File: src/rtl/chunk_row_start_gen_if.sv
// Command and row-record bundle for chunk_row_start_gen.
//   master : command producer / row consumer (drives mofs_rdy, i_*, row_ack)
//   slave  : the row-start generator (drives mofs_ack, row_rdy, o_row_*)
// Command side : mofs_rdy/mofs_ack handshake with offsets, pads, bounds,
//                last counts, base address and per-dim boundary mode.
// Row side     : row_rdy/row_ack handshake with linear address, pad, valid,
//                islast and row index.
interface chunk_row_start_gen_if #(
    parameter int GBW    = 32,
    parameter int DIM    = 4,
    parameter int VSIZE  = 32,
    parameter int ROW_BW = 16
);
    localparam int V_BW = (VSIZE > 1) ? $clog2(VSIZE) : 1;

    logic                      mofs_rdy;
    logic                      mofs_ack;
    logic [DIM-1:0][GBW-1:0]   i_mofs;
    logic [DIM-1:0][V_BW-1:0]  i_mpad;
    logic [DIM-1:0][GBW-1:0]   i_mbound;
    logic [DIM-1:0][GBW-1:0]   i_mlast;
    logic [GBW-1:0]            i_maddr;
    logic [DIM-1:0][1:0]       i_mode;

    logic                      row_rdy;
    logic                      row_ack;
    logic [GBW-1:0]            o_row_linear;
    logic [V_BW-1:0]           o_row_pad;
    logic                      o_row_valid;
    logic                      o_row_islast;
    logic [ROW_BW-1:0]         o_row_idx;

    modport master (
        output mofs_rdy, i_mofs, i_mpad, i_mbound, i_mlast, i_maddr, i_mode, row_ack,
        input  mofs_ack, row_rdy, o_row_linear, o_row_pad, o_row_valid, o_row_islast, o_row_idx
    );

    modport slave (
        input  mofs_rdy, i_mofs, i_mpad, i_mbound, i_mlast, i_maddr, i_mode, row_ack,
        output mofs_ack, row_rdy, o_row_linear, o_row_pad, o_row_valid, o_row_islast, o_row_idx
    );
endinterface

File: src/rtl/chunk_row_start_gen.sv
// Row-start generator for the chunk address looper.
// Accepts one chunk command, walks the DIM-1 outer dimensions (dim DIM-2
// innermost) and emits one registered row-start record per row.
// Ports:
//   i_clk  : clock
//   i_rst  : asynchronous active-low reset
//   bus    : chunk_row_start_gen_if.slave (command in, row records out)
module chunk_row_start_gen #(
    parameter int GBW    = 32,
    parameter int DIM    = 4,
    parameter int VSIZE  = 32,
    parameter int ROW_BW = 16
) (
    input  logic                   i_clk,
    input  logic                   i_rst,
    chunk_row_start_gen_if.slave   bus
);
    localparam int V_BW = (VSIZE > 1) ? $clog2(VSIZE) : 1;
    localparam int RD   = DIM - 1;   // number of row dimensions

    localparam logic [1:0] MODE_WRAP = 2'd1;
    localparam logic [1:0] MODE_SKIP = 2'd2;

    typedef enum logic {ST_IDLE = 1'b0, ST_RUN = 1'b1} state_t;

    state_t                    state_q;
    logic [RD-1:0][GBW-1:0]    mofs_q;
    logic [RD-1:0][GBW-1:0]    mlast_q;
    logic [RD-1:0][1:0]        mode_q;
    logic [DIM-1:0][GBW-1:0]   mbound_q;
    logic [DIM-1:0][V_BW-1:0]  mpad_q;
    logic [GBW-1:0]            maddr_q;
    logic [RD-1:0][GBW-1:0]    cnt_q;
    logic [RD-1:0][GBW-1:0]    cnt_d;
    logic [ROW_BW-1:0]         idx_q;
    logic                      gen_done_q;   // last row has been generated

    logic                      row_rdy_q;
    logic [GBW-1:0]            row_linear_q;
    logic [V_BW-1:0]           row_pad_q;
    logic                      row_valid_q;
    logic                      row_islast_q;
    logic [ROW_BW-1:0]         row_idx_q;

    logic idle;
    logic step_en;
    logic finish;

    // While idle the first row is computed straight from the command inputs,
    // so it can be registered on the accepting edge itself.
    logic [RD-1:0][GBW-1:0]    src_mofs;
    logic [RD-1:0][GBW-1:0]    src_last;
    logic [RD-1:0][1:0]        src_mode;
    logic [DIM-1:0][GBW-1:0]   src_bound;
    logic [DIM-1:0][V_BW-1:0]  src_pad;
    logic [GBW-1:0]            src_maddr;

    assign idle      = (state_q == ST_IDLE);
    assign src_mofs  = idle ? bus.i_mofs[RD-1:0]  : mofs_q;
    assign src_last  = idle ? bus.i_mlast[RD-1:0] : mlast_q;
    assign src_mode  = idle ? bus.i_mode[RD-1:0]  : mode_q;
    assign src_bound = idle ? bus.i_mbound        : mbound_q;
    assign src_pad   = idle ? bus.i_mpad          : mpad_q;
    assign src_maddr = idle ? bus.i_maddr         : maddr_q;

    // Per-dimension boundary correction.
    logic [GBW-1:0] corr_w   [RD];
    logic           ok_w     [RD];
    logic           skip_w   [RD];
    logic           at_end_w [RD];

    for (genvar gi = 0; gi < RD; gi++) begin : g_dim
        logic [GBW-1:0] u;
        logic           neg;
        logic           over;
        logic [GBW-1:0] corr;
        logic           ok;

        assign u    = cnt_q[gi] + src_mofs[gi];
        assign neg  = u[GBW-1];
        assign over = !neg && ($signed(u) >= $signed(src_bound[gi]));

        always_comb begin
            corr = u;
            ok   = 1'b1;
            if (src_mode[gi] == MODE_WRAP) begin
                if (neg)       corr = u + src_bound[gi];
                else if (over) corr = u - src_bound[gi];
            end else if (neg) begin
                corr = '0;
                ok   = 1'b0;
            end else if (over) begin
                // Clamp to the start of the last in-bounds step of this dim.
                corr = src_bound[gi] - src_bound[gi+1];
                ok   = 1'b0;
            end
        end

        assign corr_w[gi]   = corr;
        assign ok_w[gi]     = ok;
        assign skip_w[gi]   = (src_mode[gi] == MODE_SKIP) && !ok;
        assign at_end_w[gi] = (cnt_q[gi] == src_last[gi]);
    end

    // Row record and counter advance for the row the counters point at.
    logic [GBW-1:0]  sum_lin;
    logic [V_BW-1:0] pad_c;
    logic            row_ok;
    logic            skip_hit;
    logic            is_last;
    logic            skip_row;

    always_comb begin
        logic carry;
        sum_lin  = src_maddr;
        pad_c    = '0;
        row_ok   = 1'b1;
        skip_hit = 1'b0;
        is_last  = 1'b1;
        for (int i = 0; i < RD; i++) begin
            sum_lin  = sum_lin + corr_w[i];
            row_ok   = row_ok & ok_w[i];
            skip_hit = skip_hit | skip_w[i];
            is_last  = is_last & at_end_w[i];
            if (at_end_w[i]) pad_c = pad_c | src_pad[i];
        end
        if (is_last) pad_c = pad_c | src_pad[DIM-1];

        // Innermost dim steps; an at-end dim wraps to 0 and carries outward.
        carry = 1'b1;
        for (int i = RD - 1; i >= 0; i--) begin
            cnt_d[i] = cnt_q[i];
            if (carry) begin
                if (at_end_w[i]) begin
                    cnt_d[i] = '0;
                end else begin
                    cnt_d[i] = cnt_q[i] + src_bound[i+1];
                    carry    = 1'b0;
                end
            end
        end
    end

    // The last row is always emitted so the consumer sees islast.
    assign skip_row = skip_hit && !is_last;
    assign step_en  = idle ? bus.mofs_rdy : ((!row_rdy_q || bus.row_ack) && !gen_done_q);
    assign finish   = !idle && row_rdy_q && bus.row_ack && row_islast_q;

    always_ff @(posedge i_clk or negedge i_rst) begin
        if (!i_rst) begin
            state_q      <= ST_IDLE;
            mofs_q       <= '0;
            mlast_q      <= '0;
            mode_q       <= '0;
            mbound_q     <= '0;
            mpad_q       <= '0;
            maddr_q      <= '0;
            cnt_q        <= '0;
            idx_q        <= '0;
            gen_done_q   <= 1'b0;
            row_rdy_q    <= 1'b0;
            row_linear_q <= '0;
            row_pad_q    <= '0;
            row_valid_q  <= 1'b0;
            row_islast_q <= 1'b0;
            row_idx_q    <= '0;
        end else begin
            if (idle && bus.mofs_rdy) begin
                state_q  <= ST_RUN;
                mofs_q   <= bus.i_mofs[RD-1:0];
                mlast_q  <= bus.i_mlast[RD-1:0];
                mode_q   <= bus.i_mode[RD-1:0];
                mbound_q <= bus.i_mbound;
                mpad_q   <= bus.i_mpad;
                maddr_q  <= bus.i_maddr;
            end
            if (finish) begin
                state_q    <= ST_IDLE;
                row_rdy_q  <= 1'b0;
                cnt_q      <= '0;
                idx_q      <= '0;
                gen_done_q <= 1'b0;
            end
            if (step_en) begin
                cnt_q      <= cnt_d;
                idx_q      <= idx_q + 1'b1;
                gen_done_q <= is_last;
                if (skip_row) begin
                    row_rdy_q <= 1'b0;
                end else begin
                    row_rdy_q    <= 1'b1;
                    row_linear_q <= sum_lin;
                    row_pad_q    <= pad_c;
                    row_valid_q  <= row_ok;
                    row_islast_q <= is_last;
                    row_idx_q    <= idx_q;
                end
            end
        end
    end

    assign bus.mofs_ack     = bus.mofs_rdy && idle;
    assign bus.row_rdy      = row_rdy_q;
    assign bus.o_row_linear = row_linear_q;
    assign bus.o_row_pad    = row_pad_q;
    assign bus.o_row_valid  = row_valid_q;
    assign bus.o_row_islast = row_islast_q;
    assign bus.o_row_idx    = row_idx_q;
endmodule
File: src/flat_wrapper.sv
// flat-port wrapper written by rule: the top's interface ports become plain ports
module chunk_row_start_gen_flat 
#(
    parameter int GBW    = 32,
    parameter int DIM    = 4,
    parameter int VSIZE  = 32,
    parameter int ROW_BW = 16
)
  (i_clk, i_rst, bus_mofs_rdy, bus_i_mofs, bus_i_mpad, bus_i_mbound, bus_i_mlast, bus_i_maddr, bus_i_mode, bus_row_ack, bus_mofs_ack, bus_row_rdy, bus_o_row_linear, bus_o_row_pad, bus_o_row_valid, bus_o_row_islast, bus_o_row_idx);
  chunk_row_start_gen_if #(.GBW(GBW), .DIM(DIM), .VSIZE(VSIZE), .ROW_BW(ROW_BW)) bus_i ();
  input  logic i_clk;
  input  logic i_rst;
  input wire logic [$bits(bus_i.mofs_rdy)-1:0] bus_mofs_rdy;
  input wire logic [$bits(bus_i.i_mofs)-1:0] bus_i_mofs;
  input wire logic [$bits(bus_i.i_mpad)-1:0] bus_i_mpad;
  input wire logic [$bits(bus_i.i_mbound)-1:0] bus_i_mbound;
  input wire logic [$bits(bus_i.i_mlast)-1:0] bus_i_mlast;
  input wire logic [$bits(bus_i.i_maddr)-1:0] bus_i_maddr;
  input wire logic [$bits(bus_i.i_mode)-1:0] bus_i_mode;
  input wire logic [$bits(bus_i.row_ack)-1:0] bus_row_ack;
  output wire logic [$bits(bus_i.mofs_ack)-1:0] bus_mofs_ack;
  output wire logic [$bits(bus_i.row_rdy)-1:0] bus_row_rdy;
  output wire logic [$bits(bus_i.o_row_linear)-1:0] bus_o_row_linear;
  output wire logic [$bits(bus_i.o_row_pad)-1:0] bus_o_row_pad;
  output wire logic [$bits(bus_i.o_row_valid)-1:0] bus_o_row_valid;
  output wire logic [$bits(bus_i.o_row_islast)-1:0] bus_o_row_islast;
  output wire logic [$bits(bus_i.o_row_idx)-1:0] bus_o_row_idx;
  assign bus_i.mofs_rdy = bus_mofs_rdy;
  assign bus_i.i_mofs = bus_i_mofs;
  assign bus_i.i_mpad = bus_i_mpad;
  assign bus_i.i_mbound = bus_i_mbound;
  assign bus_i.i_mlast = bus_i_mlast;
  assign bus_i.i_maddr = bus_i_maddr;
  assign bus_i.i_mode = bus_i_mode;
  assign bus_i.row_ack = bus_row_ack;
  assign bus_mofs_ack = bus_i.mofs_ack;
  assign bus_row_rdy = bus_i.row_rdy;
  assign bus_o_row_linear = bus_i.o_row_linear;
  assign bus_o_row_pad = bus_i.o_row_pad;
  assign bus_o_row_valid = bus_i.o_row_valid;
  assign bus_o_row_islast = bus_i.o_row_islast;
  assign bus_o_row_idx = bus_i.o_row_idx;
  chunk_row_start_gen #(.GBW(GBW), .DIM(DIM), .VSIZE(VSIZE), .ROW_BW(ROW_BW)) u_core (.i_clk(i_clk), .i_rst(i_rst), .bus(bus_i));
endmodule
File: config.mk
export PLATFORM = asap7
export DESIGN_NAME = chunk_row_start_gen_flat
export DESIGN_NICKNAME = d
export VERILOG_FILES = /design/src/rtl/chunk_row_start_gen_if.sv /design/src/rtl/chunk_row_start_gen.sv /design/src/flat_wrapper.sv
export SDC_FILE = /design/constraint.sdc
export NUM_CORES = 2
export LEC_CHECK = 0
export ABC_AREA = 0
export BUFFER_PORTS_ARGS = -buffer_cell BUFx2_ASAP7_75t_R
export CAP_MARGIN = 30
export CORE_UTILIZATION = 60
export CORNER = BC
export CTS_CLUSTER_DIAMETER = 15
export DETAILED_ROUTE_END_ITERATION = 12
export PLACE_DENSITY = 0.93
export SETUP_SLACK_MARGIN = 50.0
export SYNTH_ARGS = -nofsm -noshare
export SYNTH_HDL_FRONTEND = slang
export SYNTH_SLANG_ARGS = --single-unit
export TNS_END_PERCENT = 20
File: constraint.sdc
# times in ps, capacitances in fF
create_clock -name i_clk -period 4040 [get_ports i_clk]
set_input_delay 404 -clock i_clk [delete_from_list [all_inputs] [get_ports i_clk]]
set_output_delay 404 -clock i_clk [all_outputs]
set_load 2 [all_outputs]
==> reports/qor.txt <==
outcome - finished with violations
failing checks - max-slew violations
period utilisation layout - 39.70%
crit path DAT - 1665 ps
CTS tree - built
slowest stage delay, CP - 118 ps
hold crit path type - flip-flop to flip-flop
Yosys reg bits - 548
Post-Synthesis Cell Area - 955.2 um2
Unique masters post-synth - 57
CP Data Required Time - 4101 ps
detailed-route DRC error count - 0
row count - 147
relative slew slack - -18.12%
final count of hold timing violations - 0
CP Capture Type - flip-flop
Post-DRT Antenna Nets - 0
Final Skew - 10.50 ps
Initial Util - 60.39%
H-tree depth - 2
routed length on M2 - 7481 um
via count of the routed design - 78,334
area leader, netlist - DFFASRHQNx1
most used cell, CP - MAJx2
Yosys warnings - 1
Multi-input gate area - 695.8 um2
Wirelength per Cell - 3.129 um
worst skew pair latency - 82 ps
RSZ-0062 raised after global routing - false
final core occ - 63.86%
Main synth FF type - DFFASRHQNx1
Die H - 41.90 um
boundary pin count - 505
Sink Count - 548
vias per cell - 9.098
worst-margin pin slew - 378.0 ps
WS Path Type - input port to flip-flop
GRT Overall Usage - 17.60%
Iter 0 DRT Violations - 2,530
Mapped Cells - 7,588
CTS Hold Bufs - 0
post-synthesis sequential area ratio - 21.75%
global-route wire length before repair - 39,000 um
post-CTS setup buffers - 0
share of cells above drive strength 1 - 36.19%
dpl hpwl - 21,440 um
CP max FO - 29
post-synth top area share - 21.75%
GRT overflow - 0
M4 wire len - 4949 um
Root Driver - BUFx8
Synth top cells by count - AO21x1, XNOR2x2, NOR2x1, NAND2x1, DFFASRHQNx1
Worst path top cell family by delay - adder cells
Max Slew Vio Count - 99
Final #Nets - 8,760
slowest cell on the critical path - FAx1
1st-pass router iterations - 5
Setup WS post-layout - 2436 ps
top sig layer - M7
CTS buffer count - 34
Core Region - 0.001582 mm2
Die Span X - 41.90 um
vias in the first global route - 68,031
fillers - 7,133
Avg Inst Size Synth - 0.1259 um2
DIE AREA - 0.001756 mm2
post-synthesis async set-or-reset flop share - 100.0%
crit path buf inv count - 4
top post-synthesis cells by area - DFFASRHQNx1, XNOR2x2, AO21x1
CTS clk-pin slew, worst paths - 14 ps
count of final setup violators - 0
Buffers on Ports - 438
n_diodes - 0
Max-cap violations - 0
PostCTS Resize Cnt - 0
Seq. cell area - 207.7 um2
Layout area overhead - 5.748%
pre-CTS setup slack - 2385 ps
GPL Wtd Cong - 0.6858
M3 wire length - 12,530 um
most common cell in the netlist - AO21x1
Clock Tree Buf Depth - 3
final wirelength - 26,940 um
setup TNS - 0 ps
minimum clock period - 1604 ps
type of origin of the critical path - input port
largest net degree at the start of global routing - 128
Max Fclk - 623.5 MHz
## path summary, 6_finish.rpt
kind / start / slack [ps] / to / cells past startpoint
hold / removal: u_core.gen_done_q / 39 / u_core.gen_done_q / 1
setup / recovery: bus_i_mofs[32] / 2436 / u_core.bus.o_row_linear[31] / 45
setup reg to reg: u_core.state_q / 2522 / u_core.bus.o_row_linear[31] / 47
hold reg to reg: u_core.gen_done_q / 39 / u_core.gen_done_q / 1
max in group asynchronous: i_rst / 3405 / u_core.cnt_q[71] / 4
min in group asynchronous: i_rst / 322 / u_core.mlast_q[13] / 1
## stage by stage
step	std cells	instance area (um2)	hold WS, ps
2_1_floorplan	8135	979.1	36.30
3_3_place_gp	8537	990.6	37.57
3_5_place_dp	8543	992.2	38.49
4_1_cts	8603	1008	38.64
5_1_grt	8610	1010	39.56
6_report	8610	1010	38.98
## layout make-up
type	count	share of cell area (%)
Multi-Input combinational cell	6227	68.89
Sequential cell	548	20.57
Timing Repair Buffer	488	3.939
Tie cell	548	2.373
Inverter	371	1.617
Clock buffer	43	1.171
Tap cell	368	1.062
Clock inverter	17	0.3811
## worst reg2reg max path: cells and delay by family (launching register included)
| kind | cells | stage delay [ps] |
|---|---|---|
| flip-flops | 1 | 86 |
| buffers and inverters | 6 | 344 |
| AND/OR/NAND/NOR | 8 | 209 |
| AO/OA/AOI/OAI | 20 | 449 |
| adder cells (fa/ha/maj) | 13 | 418 |
## registers in the layout, indices dropped and copies added (netlist names)
register,cells
u_core.mofs_q,96
u_core.mbound_q,128
u_core.bus.o_row_valid,1
u_core.bus.o_row_islast,1
u_core.cnt_q,96
u_core.bus.o_row_idx,16
u_core.idx_q,16
u_core.mlast_q,96
u_core.maddr_q,32
u_core.bus.row_rdy,1
u_core.mode_q,6
u_core.gen_done_q,1
u_core.bus.o_row_pad,5
u_core.bus.o_row_linear,32
u_core.mpad_q,20
u_core.state_q,1
## per-layer routing
metal  GRT usage (%)  up-vias
M1                 -    27146
M2             37.28    42038
M3             34.22     8124
M4             7.493      952
M5             7.523       60
M6            0.2038       14
M7            0.2702        -
## cell usage in the layout, fill, tap and decap left out, types with 215 or more instances in the layout
cell and n:
AND2x2 307, AND3x1 238, AO21x1 1083, BUFx2 440, DFFASRHQNx1 548, INVx1 366
MAJx2 316, NAND2x1 567, NOR2x1 692, OA21x2 441, OAI21x1 218, OR2x2 215
TIEHIx1 548, XNOR2x2 694
## logic make-up (layout without fill, tap and decap cells)
kind of cell	after synthesis	in the layout	synth area share [%]
AOI/OAI and AO/OA	2493	2493	28.83
xor gates and xnor gates	831	831	13.96
adders and majority gates	410	410	6.350
buffers and inverters	812	919	5.396
DFF	548	548	21.75
other	1	548	0.004579
and+or+nand+nor	2493	2493	23.72
Power is left out: the tool's default activity adds up to more than one toggle a clock period on the data nets, which glitch-free logic cannot reach.
